--- src/rtl/i2c_responder.sv ---
// I2C target (responder) for a single fixed 7-bit address, oversampled on clk.
// Handles write and read transfers, repeated START and STOP; no clock stretching.
module i2c_responder #(
  parameter logic [6:0] SLAVE_ADDR = 7'h42
) (
  input  logic       clk,
  input  logic       rst_n,
  input  logic       scl_i,
  input  logic       sda_i,
  output logic       sda_oe,
  output logic [7:0] rx_data,
  output logic       rx_valid,
  input  logic [7:0] tx_data,
  output logic       tx_req,
  output logic       busy
);

  localparam logic [2:0] IDLE      = 3'd0;
  localparam logic [2:0] ADDR      = 3'd1;
  localparam logic [2:0] ADDR_ACK  = 3'd2;
  localparam logic [2:0] WRITE     = 3'd3;
  localparam logic [2:0] WRITE_ACK = 3'd4;
  localparam logic [2:0] READ      = 3'd5;
  localparam logic [2:0] READ_ACK  = 3'd6;
  localparam logic [2:0] WAIT_STOP = 3'd7;

  logic       scl_s1, scl_s2, scl_p;
  logic       sda_s1, sda_s2, sda_p;
  logic       scl_rise, scl_fall, scl_high;
  logic       start_det, stop_det;
  logic       load_tx;

  logic [2:0] state;
  logic [2:0] bitcnt;
  logic [7:0] shreg;
  logic       rw;
  logic       ack_seen;

  // Synchronizers reset to 1 so an idle bus produces no edges out of reset.
  always_ff @(posedge clk) begin
    if (!rst_n) begin
      scl_s1 <= 1'b1;
      scl_s2 <= 1'b1;
      scl_p  <= 1'b1;
      sda_s1 <= 1'b1;
      sda_s2 <= 1'b1;
      sda_p  <= 1'b1;
    end else begin
      scl_s1 <= scl_i;
      scl_s2 <= scl_s1;
      scl_p  <= scl_s2;
      sda_s1 <= sda_i;
      sda_s2 <= sda_s1;
      sda_p  <= sda_s2;
    end
  end

  always_comb begin
    scl_rise  = scl_s2 & ~scl_p;
    scl_fall  = ~scl_s2 & scl_p;
    scl_high  = scl_s2 & scl_p;
    start_det = scl_high & sda_p & ~sda_s2;
    stop_det  = scl_high & ~sda_p & sda_s2;
  end

  // tx_data is captured on the falling edge that ends an acknowledged slot.
  always_comb begin
    load_tx = 1'b0;
    if (scl_fall) begin
      if (state == ADDR_ACK && sda_oe && rw)
        load_tx = 1'b1;
      else if (state == READ_ACK && ack_seen)
        load_tx = 1'b1;
    end
    tx_req = rst_n & load_tx;
  end

  always_ff @(posedge clk) begin
    if (!rst_n) begin
      state    <= IDLE;
      bitcnt   <= '0;
      shreg    <= '0;
      rw       <= 1'b0;
      ack_seen <= 1'b0;
      sda_oe   <= 1'b0;
      rx_data  <= '0;
      rx_valid <= 1'b0;
      busy     <= 1'b0;
    end else begin
      rx_valid <= 1'b0;
      if (start_det) begin
        state    <= ADDR;
        bitcnt   <= '0;
        sda_oe   <= 1'b0;
        ack_seen <= 1'b0;
      end else if (stop_det) begin
        state    <= IDLE;
        sda_oe   <= 1'b0;
        busy     <= 1'b0;
        ack_seen <= 1'b0;
      end else begin
        case (state)
          ADDR: begin
            if (scl_rise) begin
              shreg  <= {shreg[6:0], sda_s2};
              bitcnt <= bitcnt + 3'd1;
              if (bitcnt == 3'd7) begin
                rw <= sda_s2;
                if (shreg[6:0] == SLAVE_ADDR) begin
                  state <= ADDR_ACK;
                  busy  <= 1'b1;
                end else begin
                  state <= WAIT_STOP;
                  busy  <= 1'b0;
                end
              end
            end
          end

          // sda_oe doubles as the ACK phase flag: set on the first fall, cleared on the second.
          ADDR_ACK: begin
            if (scl_fall) begin
              if (!sda_oe) begin
                sda_oe <= 1'b1;
              end else if (rw) begin
                shreg  <= tx_data;
                sda_oe <= ~tx_data[7];
                state  <= READ;
              end else begin
                sda_oe <= 1'b0;
                state  <= WRITE;
              end
            end
          end

          WRITE: begin
            if (scl_rise) begin
              shreg  <= {shreg[6:0], sda_s2};
              bitcnt <= bitcnt + 3'd1;
              if (bitcnt == 3'd7) begin
                rx_data  <= {shreg[6:0], sda_s2};
                rx_valid <= 1'b1;
                state    <= WRITE_ACK;
              end
            end
          end

          WRITE_ACK: begin
            if (scl_fall) begin
              if (!sda_oe) begin
                sda_oe <= 1'b1;
              end else begin
                sda_oe <= 1'b0;
                state  <= WRITE;
              end
            end
          end

          READ: begin
            if (scl_rise)
              bitcnt <= bitcnt + 3'd1;
            if (scl_fall) begin
              if (bitcnt == 3'd0) begin
                sda_oe   <= 1'b0;
                ack_seen <= 1'b0;
                state    <= READ_ACK;
              end else begin
                shreg  <= {shreg[6:0], shreg[7]};
                sda_oe <= ~shreg[6];
              end
            end
          end

          READ_ACK: begin
            if (scl_rise) begin
              if (!sda_s2)
                ack_seen <= 1'b1;
              else
                state <= WAIT_STOP;
            end
            if (scl_fall && ack_seen) begin
              shreg    <= tx_data;
              sda_oe   <= ~tx_data[7];
              ack_seen <= 1'b0;
              state    <= READ;
            end
          end

          default: ;
        endcase
      end
    end
  end

endmodule

--- config.mk ---
export PLATFORM = asap7
export DESIGN_NAME = i2c_responder
export DESIGN_NICKNAME = d
export VERILOG_FILES = /design/src/rtl/i2c_responder.sv
export SDC_FILE = /design/constraint.sdc
export NUM_CORES = 1
export LEC_CHECK = 0
export BUFFER_PORTS_ARGS = -buffer_cell BUFx4_ASAP7_75t_R
export CAP_MARGIN = 40
export CELL_PAD_IN_SITES_DETAIL_PLACEMENT = 1
export CELL_PAD_IN_SITES_GLOBAL_PLACEMENT = 1
export CORE_MARGIN = 3
export CORE_UTILIZATION = 51
export CORNER = TC
export CTS_BUF_LIST = BUFx2_ASAP7_75t_R
export CTS_CLUSTER_SIZE = 16
export DETAILED_ROUTE_END_ITERATION = 12
export GPL_TIMING_DRIVEN = 0
export PLACE_DENSITY = 0.95
export SLEW_MARGIN = 20
export SYNTH_ARGS = -nofsm -noshare
export SYNTH_HDL_FRONTEND = slang
export SYNTH_SLANG_ARGS = --single-unit
--- constraint.sdc ---
# times in ps, capacitances in fF
create_clock -name clk -period 805 [get_ports clk]
set_clock_uncertainty 10 [all_clocks]
set_input_delay 161 -clock clk [delete_from_list [all_inputs] [get_ports clk]]
set_output_delay 161 -clock clk [all_outputs]
set_load 0.5 [all_outputs]
==> results of run 1 <==
==> area by class of cell <==
| type | instances | area [sq um] |
|---|---|---|
| buffer | 15 | 1.44 |
| clock buffer | 5 | 0.365 |
| clock inverter | 2 | 0.146 |
| fill | 422 | 19.3 |
| inverter | 33 | 1.50 |
| multi-input combinational | 151 | 15.1 |
| sequential | 33 | 9.62 |
| tap | 52 | 1.52 |
| timing repair buffer | 22 | 2.25 |
==> flip-flops by register name (all words and copies together), names as in the netlist, 3 cells and up <==
register	count
shreg	8
state	3
bitcnt	3
rx_data	8
==> stage by stage <==
stage / instance area (sq um) / hold slack [ps] / setup WS (ps)
after CTS: 31.9 / 36.7 / 337
after detailed placement: 31.4 / 37.0 / 337
after floorplan: 27.6 / 35.7 / 380
final: 31.9 / 36.5 / 337
after global placement: 31.4 / 36.3 / 336
after global routing: 31.9 / 39.0 / 332
==> cells in the final DEF, fill, tap and decap left out, types with 7 or more instances in the layout <==
| cell | synthesis | routed |
|---|---|---|
| NAND2x1 | 28 | 28 |
| INVx1 | 30 | 30 |
| AO21x1 | 16 | 16 |
| BUFx2 | 9 | 14 |
| NOR2x1 | 10 | 10 |
| DFFHQNx1 | 33 | 33 |
| AND3x1 | 11 | 11 |
| OA211x2 | 22 | 22 |
| OA21x2 | 7 | 7 |
| OR2x2 | 10 | 10 |
| OR3x1 | 10 | 10 |
| BUFx4 | 0 | 22 |
| AND2x2 | 11 | 11 |
==> metal layers <==
layer / track usage [%] / share of wire, % / vias up
M7: 0 / 0 / -
M6: 0 / 0 / 0
M5: 1.10 / 3.4 / 0
M4: 1.82 / 11 / 25
M3: 8.51 / 47 / 119
M2: 8.74 / 38 / 1124
M1: - / - / 840
==> power by group through the flow <==
stage	Clock, mW	Combinational (mW)	Sequential, mW
6_report	0.0240	0.0103	0.0507
5_1_grt	0.0255	0.0107	0.0507
4_1_cts	0.0240	0.0103	0.0507
3_5_place_dp	0	0.0102	0.0528
3_3_place_gp	0	0.0101	0.0528
2_1_floorplan	0	0.00779	0.0527
==> critical path, delay by kind of cell <==
family,cells,cell delay [ps]
buffers and inverters,3,95
AND/OR/NAND/NOR,1,38
==> logic make-up after synthesis <==
kind of cell,synth area share (%)
AO/OA/AOI/OAI,22.2
XOR/XNOR,1.16
buffers and inverters,10.7
flip-flops,34.8
AND/OR/NAND/NOR,31.1
==> worst max path at each step <==
stage,from,to,slack [ps],cells past startpoint
after floorplan,rst_n,tx_req,380,3
after global placement,rst_n,tx_req,336,4
after detailed placement,rst_n,tx_req,337,4
after CTS,rst_n,tx_req,337,4
after global routing,rst_n,tx_req,332,4
final,rst_n,tx_req,337,4
==> cells in the mapped netlist, types with 2 or more instances <==
| cell type | number | area share (%) |
|---|---|---|
| OAI21x1 | 4 | 1.7 |
| OR5x1 | 3 | 1.3 |
| DFFHQNx1 | 33 | 35 |
| OR2x2 | 10 | 3.2 |
| AND3x1 | 11 | 3.5 |
| BUFx6f | 4 | 2.1 |
| AO21x1 | 16 | 5.1 |
| OA211x2 | 22 | 9.3 |
| AND2x2 | 11 | 3.5 |
| OA21x2 | 7 | 2.6 |
| INVx1 | 30 | 4.7 |
| OR4x1 | 5 | 1.8 |
| OR3x1 | 10 | 3.2 |
| NAND2x1 | 28 | 8.9 |
| BUFx2 | 9 | 2.4 |
| NOR2x1 | 10 | 3.2 |
| INVx2 | 2 | 0.42 |
==> results.json, run 1 <==
{
  "wl_per_cell_um": 1.98,
  "drv_slew": 0,
  "via_count": 2108,
  "ys_warn_count": 1,
  "final_nets": 273,
  "fin_total_pwr_mw": 0.0849,
  "hold_viol": 0,
  "drc_errors": 0,
  "stdcell_count": 313,
  "synthCells": 232,
  "postCtsHoldBufs": 0,
  "clk_pin_slew_worst_paths_ps": 30,
  "vias_per_cell": 6.73,
  "cap_violations": 0,
  "n_antenna_cell": 0,
  "rsz0062_at_grt": "false",
  "grt_max_degree": 11,
  "initial_core_util_pct": 54.0,
  "setup_viol": 0,
  "period_needed_ps": 468,
  "drt-total-wl_um": 619,
  "whs_endpoint": "sda_s2$_SDFF_PN1_",
  "fmax_mhz": 2140,
  "crit_top_cell": "BUFx2",
  "p_comb_share_pct": 12.1,
  "grt_overflow": 0,
  "r2r-start": "scl_s2$_SDFF_PN1_",
  "wl_m2_um": 237,
  "die_area_sq_um": 178,
  "r2r_setup_slack_ps": 479,
  "status": "complete, no violations",
  "dpl.hpwl_um": 490,
  "grt_pass1_vias": 2027,
  "end_kind": "output pin",
  "cts_setup_buffers": 0,
  "gp_congestion": 0.557,
  "drive_above_1_share_pct": 39.8,
  "crit_slowest_cell": "BUFx2",
  "yosys.cell_types.count": 34,
  "power_frac_clock_pct": 28.2,
  "vdd_ir_drop_max_mv": 0.612,
  "drtIter0Drc": 64,
  "ys_ff_latch": 33,
  "rows": 26,
  "async_flop_share_pct": 0,
  "dr.pass1.iters": 4,
  "max_slew_margin_pct": 79.9,
  "antenna_left": 0,
  "max_slew.worst_pin.slew_ps": 64.3,
  "grt_pass1_wl_um": 976,
  "path_class": "in -> out",
  "required_ps": 634,
  "synth_fp_nets": 244,
  "ys_seq_area_share_pct": 34.8,
  "grt_use_total_pct": 4.18,
  "clk_root_buffer_cell": "BUFx2",
  "route.m3.wl_um": 293,
  "fp.dieW_um": 13.4,
  "switching_power_mw": 0.0228,
  "avgSynthCellArea_sq_um": 0.119,
  "dpl.cell_count": 306,
  "whs_path_depth": 1,
  "synth_top_flop_cell": "DFFHQNx1",
  "fin_util_pct": 62.3,
  "htreeDepth": 2,
  "cts_made_buffers": 5,
  "syn_to_final_growth_pct": 15.5,
  "worstPathMaxFanout": 10,
  "port_buffers": 22,
  "cts.sinks": 33,
  "sequentialPowerShare_pct": 59.7,
  "timing.rr.end": "state[1]$_SDFFE_PP0P_",
  "die_h_um": 13.4,
  "cts_tree": "done",
  "wl_m4_um": 67,
  "cts_buffer_depth": 2,
  "leakage_nw": 33.0,
  "hold_path.class": "reg -> reg",
  "r2r_cells": 7,
  "netlist_area_sq_um": 27.6,
  "cts_resized": 0,
  "crit_path_cell_trace": "BUFx2, BUFx2, AND4x1, BUFx4",
  "clk_latency_ps": 52,
  "crit_arrival_ps": 297,
  "fin_tns_setup_ps": 0,
  "critPathLaunchType": "input pin",
  "max_stage_delay_ps": 43,
  "hold_start": "sda_s1$_SDFF_PN1_",
  "ioPinCount": 24,
  "coreArea_sq_um": 51.2,
  "p_int_mw": 0.0621,
  "swShare_pct": 26.9,
  "p_per_area_nw_per_um2": 2660,
  "period_share_pct": 58.1
}
Power figures use the tool's default switching activity.
==> run 2: changes to the inputs <==
Settings changed: ABC_AREA from default to 1, CORE_UTILIZATION 51 to 43, PLACE_DENSITY 0.95 to 0.86.
Clock period 805 ps to 430 ps, I/O delays scaled along.
==> run 2 against run 1 <==
Compared with the run above:
- non-clock buffer count down 8
- cell area increased by 11%
- critical path depth up 2
- area after synthesis up 11%
- synthesized cell count increased by 6.0%
- first-iteration DRC count down 47%
- register-to-register slack worse by 360 ps
- power rose by 96%
- sequential cell count is the same
- sequential power grew 84%
- largest cell class unchanged
- highest routed layer unchanged
==> results.json, run 2 <==
{
  "grt_max_degree": 12,
  "cap_violations": 0,
  "fp.dieW_um": 14.4,
  "ys_warn_count": 1,
  "worstPathMaxFanout": 6,
  "cts_resized": 0,
  "n_antenna_cell": 0,
  "p_per_area_nw_per_um2": 4710,
  "clk_latency_ps": 54,
  "drt-total-wl_um": 632,
  "ioPinCount": 24,
  "hold_viol": 0,
  "drv_slew": 0,
  "async_flop_share_pct": 0,
  "setup_viol": 0,
  "period_share_pct": 90.1,
  "critPathLaunchType": "register",
  "dpl.hpwl_um": 518,
  "die_area_sq_um": 209,
  "path_class": "reg -> out",
  "coreArea_sq_um": 67.8,
  "via_count": 2036,
  "grt_pass1_vias": 2065,
  "synth_area_leaders": "DFFHQNx1 31%, OA21x2 7.7%, NAND3x1 6.3%",
  "fin_util_pct": 52.1,
  "leakage_nw": 34.6,
  "gp_congestion": 0.544,
  "timing.hold.ws_ps": 34.4,
  "drive_above_1_share_pct": 34.7,
  "grt_use_total_pct": 3.75,
  "vias_per_cell": 6.04,
  "period_needed_ps": 387,
  "clk_pin_slew_worst_paths_ps": 35,
  "wl_per_cell_um": 1.88,
  "rsz0062_at_grt": "false",
  "ys_seq_area_share_pct": 31.4,
  "final_cell_mix": "37 x INVx1, 33 x DFFHQNx1, 23 x OA21x2, 23 x BUFx4, 22 x NOR2x1",
  "rows": 30,
  "syn_to_final_growth_pct": 15.3,
  "hold_path.class": "reg -> reg",
  "crit_slowest_cell": "DFFHQNx1",
  "port_buffers": 23,
  "fin_tns_setup_ps": 0,
  "cts_setup_buffers": 0,
  "ys_ff_latch": 33,
  "clk_root_buffer_cell": "BUFx2",
  "max_slew_margin_pct": 74.8,
  "synth_top_flop_cell": "DFFHQNx1",
  "antenna_left": 0,
  "whs_path_depth": 1,
  "r2r_cells": 7,
  "synth.most_common_cell": "INVx1",
  "grt_overflow": 0,
  "yosys.area.top_type": "DFFHQNx1",
  "fmax_mhz": 2580,
  "htreeDepth": 2,
  "crit_arrival_ps": 291,
  "status": "complete, no violations",
  "synthCells": 246,
  "initial_core_util_pct": 45.2,
  "postCtsHoldBufs": 0,
  "drtIter0Drc": 34,
  "layout_commonest_cell": "INVx1",
  "r2r-start": "state[1]$_SDFFE_PP0P_",
  "required_ps": 334,
  "vdd_ir_drop_max_mv": 1.37,
  "drc_errors": 0,
  "end_kind": "output pin",
  "cts_tree": "done",
  "yosys.cell_types.count": 32,
  "avgSynthCellArea_sq_um": 0.125,
  "crit_path_cell_trace": "NOR2x2, NAND2x2, INVx1, AO32x1, AND3x1, BUFx4",
  "top_regs": "rx_data (8), shreg (8)",
  "synth_top_area_share_pct": 31.4,
  "synth_top_cells_by_count": "37 x INVx1, 33 x DFFHQNx1, 23 x OA21x2, 22 x NOR2x1, 20 x NAND2x1",
  "cts.sinks": 33,
  "synth_fp_nets": 258,
  "grt_pass1_wl_um": 1010,
  "hold_start": "sda_s1$_SDFF_PN1_",
  "dr.pass1.iters": 2,
  "cts_buffer_depth": 2,
  "max_stage_delay_ps": 90,
  "cts_made_buffers": 5,
  "max_slew.worst_pin.slew_ps": 80.8,
  "netlist_area_sq_um": 30.7,
  "startpoint": "state[1]$_SDFFE_PP0P_",
  "final_nets": 288,
  "die_h_um": 14.4
}
[run 2: worst max-delay path, delay by kind of cell (launching register included)]
| kind | cells | cell delay (ps) |
|---|---|---|
| compound gates | 1 | 32 |
| buf+inv | 2 | 40 |
| flops | 1 | 90 |
| simple gates | 3 | 74 |
[run 2: metal layers]
layer	routed length, um	up-vias	part of all wire, %	GRT usage [%]
M7	0	-	0	0
M6	0	0	0	0
M5	18	0	2.8	1.01
M4	56	20	8.9	1.91
M3	317	64	50	7.94
M2	239	1099	38	7.26
M1	-	853	-	-
[run 2: worst paths after layout]
check	endpoint	slack [ps]
worst max-delay path	tx_req	43
worst min-delay path	sda_s2$_SDFF_PN1_	34
worst max register to register	shreg[5]$_SDFFE_PN0P_	122
worst min register to register	sda_s2$_SDFF_PN1_	34
[run 2: cell type report]
type                       count  area [sq um]
clock inverter                 3         0.219
inverter                      43          2.13
fill                         499          32.5
tap                           60          1.75
clock buffer                   5         0.365
sequential                    33          9.62
buffer                         6         0.656
timing repair buffer          23          2.35
multi-input combinational    164          18.3
[run 2: metrics by stage]
step	instances	power, mW	cell area [sq um]	worst slack, ps
2_1_floorplan	246	0.116	30.7	147
3_3_place_gp	329	0.121	34.8	109
3_5_place_dp	329	0.122	34.8	106
4_1_cts	337	0.168	35.3	40.1
5_1_grt	337	0.172	35.3	28.0
6_report	337	0.166	35.3	42.6
[run 2: cells by family (layout without fill, tap and decap cells)]
family	Yosys count	after routing	synth area share [%]
XOR/XNOR	1	1	0.523
AO/OA/AOI/OAI	72	72	25.8
buffers and inverters	49	80	9.08
AND/OR/NAND/NOR	91	91	33.2
flip-flops	33	33	31.4
[run 2: power breakdown]
| part | internal (mW) | switching, mW | total, mW |
|---|---|---|---|
| registers | 0.0919 | 0.00132 | 0.0933 |
| logic | 0.00970 | 0.0144 | 0.0241 |
| clock network | 0.0146 | 0.0345 | 0.0491 |
==> run 3: changes to the inputs <==
Settings changed: ABC_AREA 1 to default, CORE_UTILIZATION 43 to 42.
==> run 3 against run 2 <==
Compared with the run above:
- worst setup slack gained 17 ps
- routed wire length shrank 0.79%
- sequential power grew 2%
- non-clock buffer count grew 8
- sequential share of layout area grew 2.7 points
- critical path type unchanged
==> results.json, run 3 (synthesis results as in run 1) <==
{
  "ioPinCount": 24,
  "initial_core_util_pct": 43.9,
  "multi_input_area_sq_um": 15.1,
  "setup_slack_ps": 60.0,
  "path_class": "reg -> out",
  "cp.buffers_inverters": 4,
  "drc_errors": 0,
  "drive_above_1_share_pct": 40.1,
  "crit_slowest_cell": "DFFHQNx1",
  "grt_max_degree": 11,
  "crit_arrival_ps": 274,
  "layout_commonest_cell": "DFFHQNx1",
  "cts_buffer_depth": 2,
  "vdd_ir_drop_max_mv": 1.07,
  "period_share_pct": 86.0,
  "final_cell_mix": "33 x DFFHQNx1, 30 x INVx1, 28 x NAND2x1",
  "cap_violations": 0,
  "grt_pass1_vias": 2059,
  "drt-total-wl_um": 627,
  "max_slew.worst_pin.slew_ps": 65.8,
  "coreArea_sq_um": 63.0,
  "max_stage_delay_ps": 60,
  "grt_overflow": 0,
  "timing.rr.end": "state[1]$_SDFFE_PP0P_",
  "fin_tns_setup_ps": 0,
  "dr.pass1.iters": 3,
  "cts_tree": "done",
  "dpl.hpwl_um": 488,
  "cts_setup_buffers": 0,
  "r2r_setup_slack_ps": 107,
  "period_needed_ps": 370,
  "rows": 29,
  "fmax_mhz": 2700,
  "clk_latency_ps": 53,
  "preCtsSetupSlack_ps": 108,
  "r2r-start": "scl_s2$_SDFF_PN1_",
  "rsz0062_at_grt": "false",
  "hold_start": "scl_s1$_SDFF_PN1_",
  "postCtsHoldBufs": 0,
  "crit_path_cell_trace": "BUFx6f, INVx3, BUFx4f, OR3x1, OAI21x1, AND4x1, BUFx4",
  "fp.dieW_um": 14.1,
  "worstPathMaxFanout": 10,
  "end_kind": "output pin",
  "whs_endpoint": "scl_s2$_SDFF_PN1_",
  "hold_viol": 0,
  "top_regs": "rx_data (8), shreg (8)",
  "htreeDepth": 2,
  "max_slew_margin_pct": 79.4,
  "drv_slew": 0,
  "via_count": 2126,
  "drtIter0Drc": 64,
  "setup_viol": 0,
  "die_area_sq_um": 199,
  "seqCellArea_sq_um": 9.62,
  "n_antenna_cell": 0,
  "r2r_cells": 7,
  "p_per_area_nw_per_um2": 5080,
  "hold_path.class": "reg -> reg",
  "cts.sinks": 33,
  "gp_congestion": 0.551,
  "clk_root_buffer_cell": "BUFx2",
  "critPathLaunchType": "register",
  "vias_per_cell": 6.64,
  "cts_resized": 0,
  "final_nets": 273,
  "syn_to_final_growth_pct": 16.4,
  "required_ps": 334,
  "cts_made_buffers": 5,
  "port_buffers": 22,
  "leakage_nw": 33.1,
  "fill_cells": 472,
  "grt_pass1_wl_um": 1010,
  "status": "complete, no violations",
  "grt_use_total_pct": 3.91,
  "die_h_um": 14.1,
  "whs_path_depth": 1,
  "cp_top_family": "buffers and inverters",
  "wl_per_cell_um": 1.96,
  "antenna_left": 0,
  "clk_pin_slew_worst_paths_ps": 32
}
run 3: changes by cell type in the layout (fill, tap and decap cells not counted), moves of 8 or more:
cell,change
AOI21x1,-16
NAND3x1,-12
OAI21x1,-10
OA211x2,+20
OA21x2,-16
NAND2x1,+8
NOR2x1,-12
BUFx2,+8
run 3: stage by stage:
stage                     area, sq um  hold WS (ps)  util, %  std cells  power (mW)
after global routing             32.2          36.8     51.1        320       0.168
final                            32.2          35.5     51.1        320       0.163
after floorplan                  27.6          35.7        -        232       0.113
after detailed placement         31.6          36.6     50.1        312       0.118
after global placement           31.6          35.9     50.1        312       0.118
after CTS                        32.2          35.9     51.1        320       0.164
run 3: worst max path at each step:
stage	cells past startpoint	from	endpoint	slack (ps)
after detailed placement	6	scl_s2$_SDFF_PN1_	shreg[3]$_SDFFE_PN0P_	108
after global placement	6	scl_s2$_SDFF_PN1_	shreg[3]$_SDFFE_PN0P_	110
after global routing	7	state[2]$_SDFFE_PP0P_	tx_req	49
after CTS	7	state[2]$_SDFFE_PP0P_	tx_req	60
after floorplan	7	scl_s2$_SDFF_PN1_	state[1]$_SDFFE_PP0P_	125
final	7	state[2]$_SDFFE_PP0P_	tx_req	60
run 3: layout make-up:
type / instances / area share [%]
sequential: 33 / 29.9
tap: 58 / 5.26
multi-input combinational: 151 / 46.8
clock inverter: 1 / 0.272
clock buffer: 7 / 1.59
timing repair buffer: 22 / 6.98
buffer: 15 / 4.49
inverter: 33 / 4.67
run 3: power by group:
group          switching [mW]  internal [mW]
Sequential            0.00212         0.0927
Clock                  0.0319         0.0175
Combinational         0.00931        0.00982
Total                  0.0434          0.120
run 3: worst reg2reg max path: stages (launching register included):
cell and delay, ps:
DFFHQNx1 82, INVx2 19, OR3x1 36, OA211x2 38, OR5x1 45, BUFx3 26, OR5x1 48, AND3x2 19
run 3: per-layer routing:
| metal | vias up | wire length [um] | track usage [%] |
|---|---|---|---|
| M2 | 1164 | 265 | 9.01 |
| M7 | - | 0 | 0 |
| M1 | 841 | - | - |
| M3 | 102 | 283 | 7.14 |
| M5 | 0 | 18 | 1.20 |
| M4 | 19 | 60 | 1.64 |
| M6 | 0 | 0 | 0 |
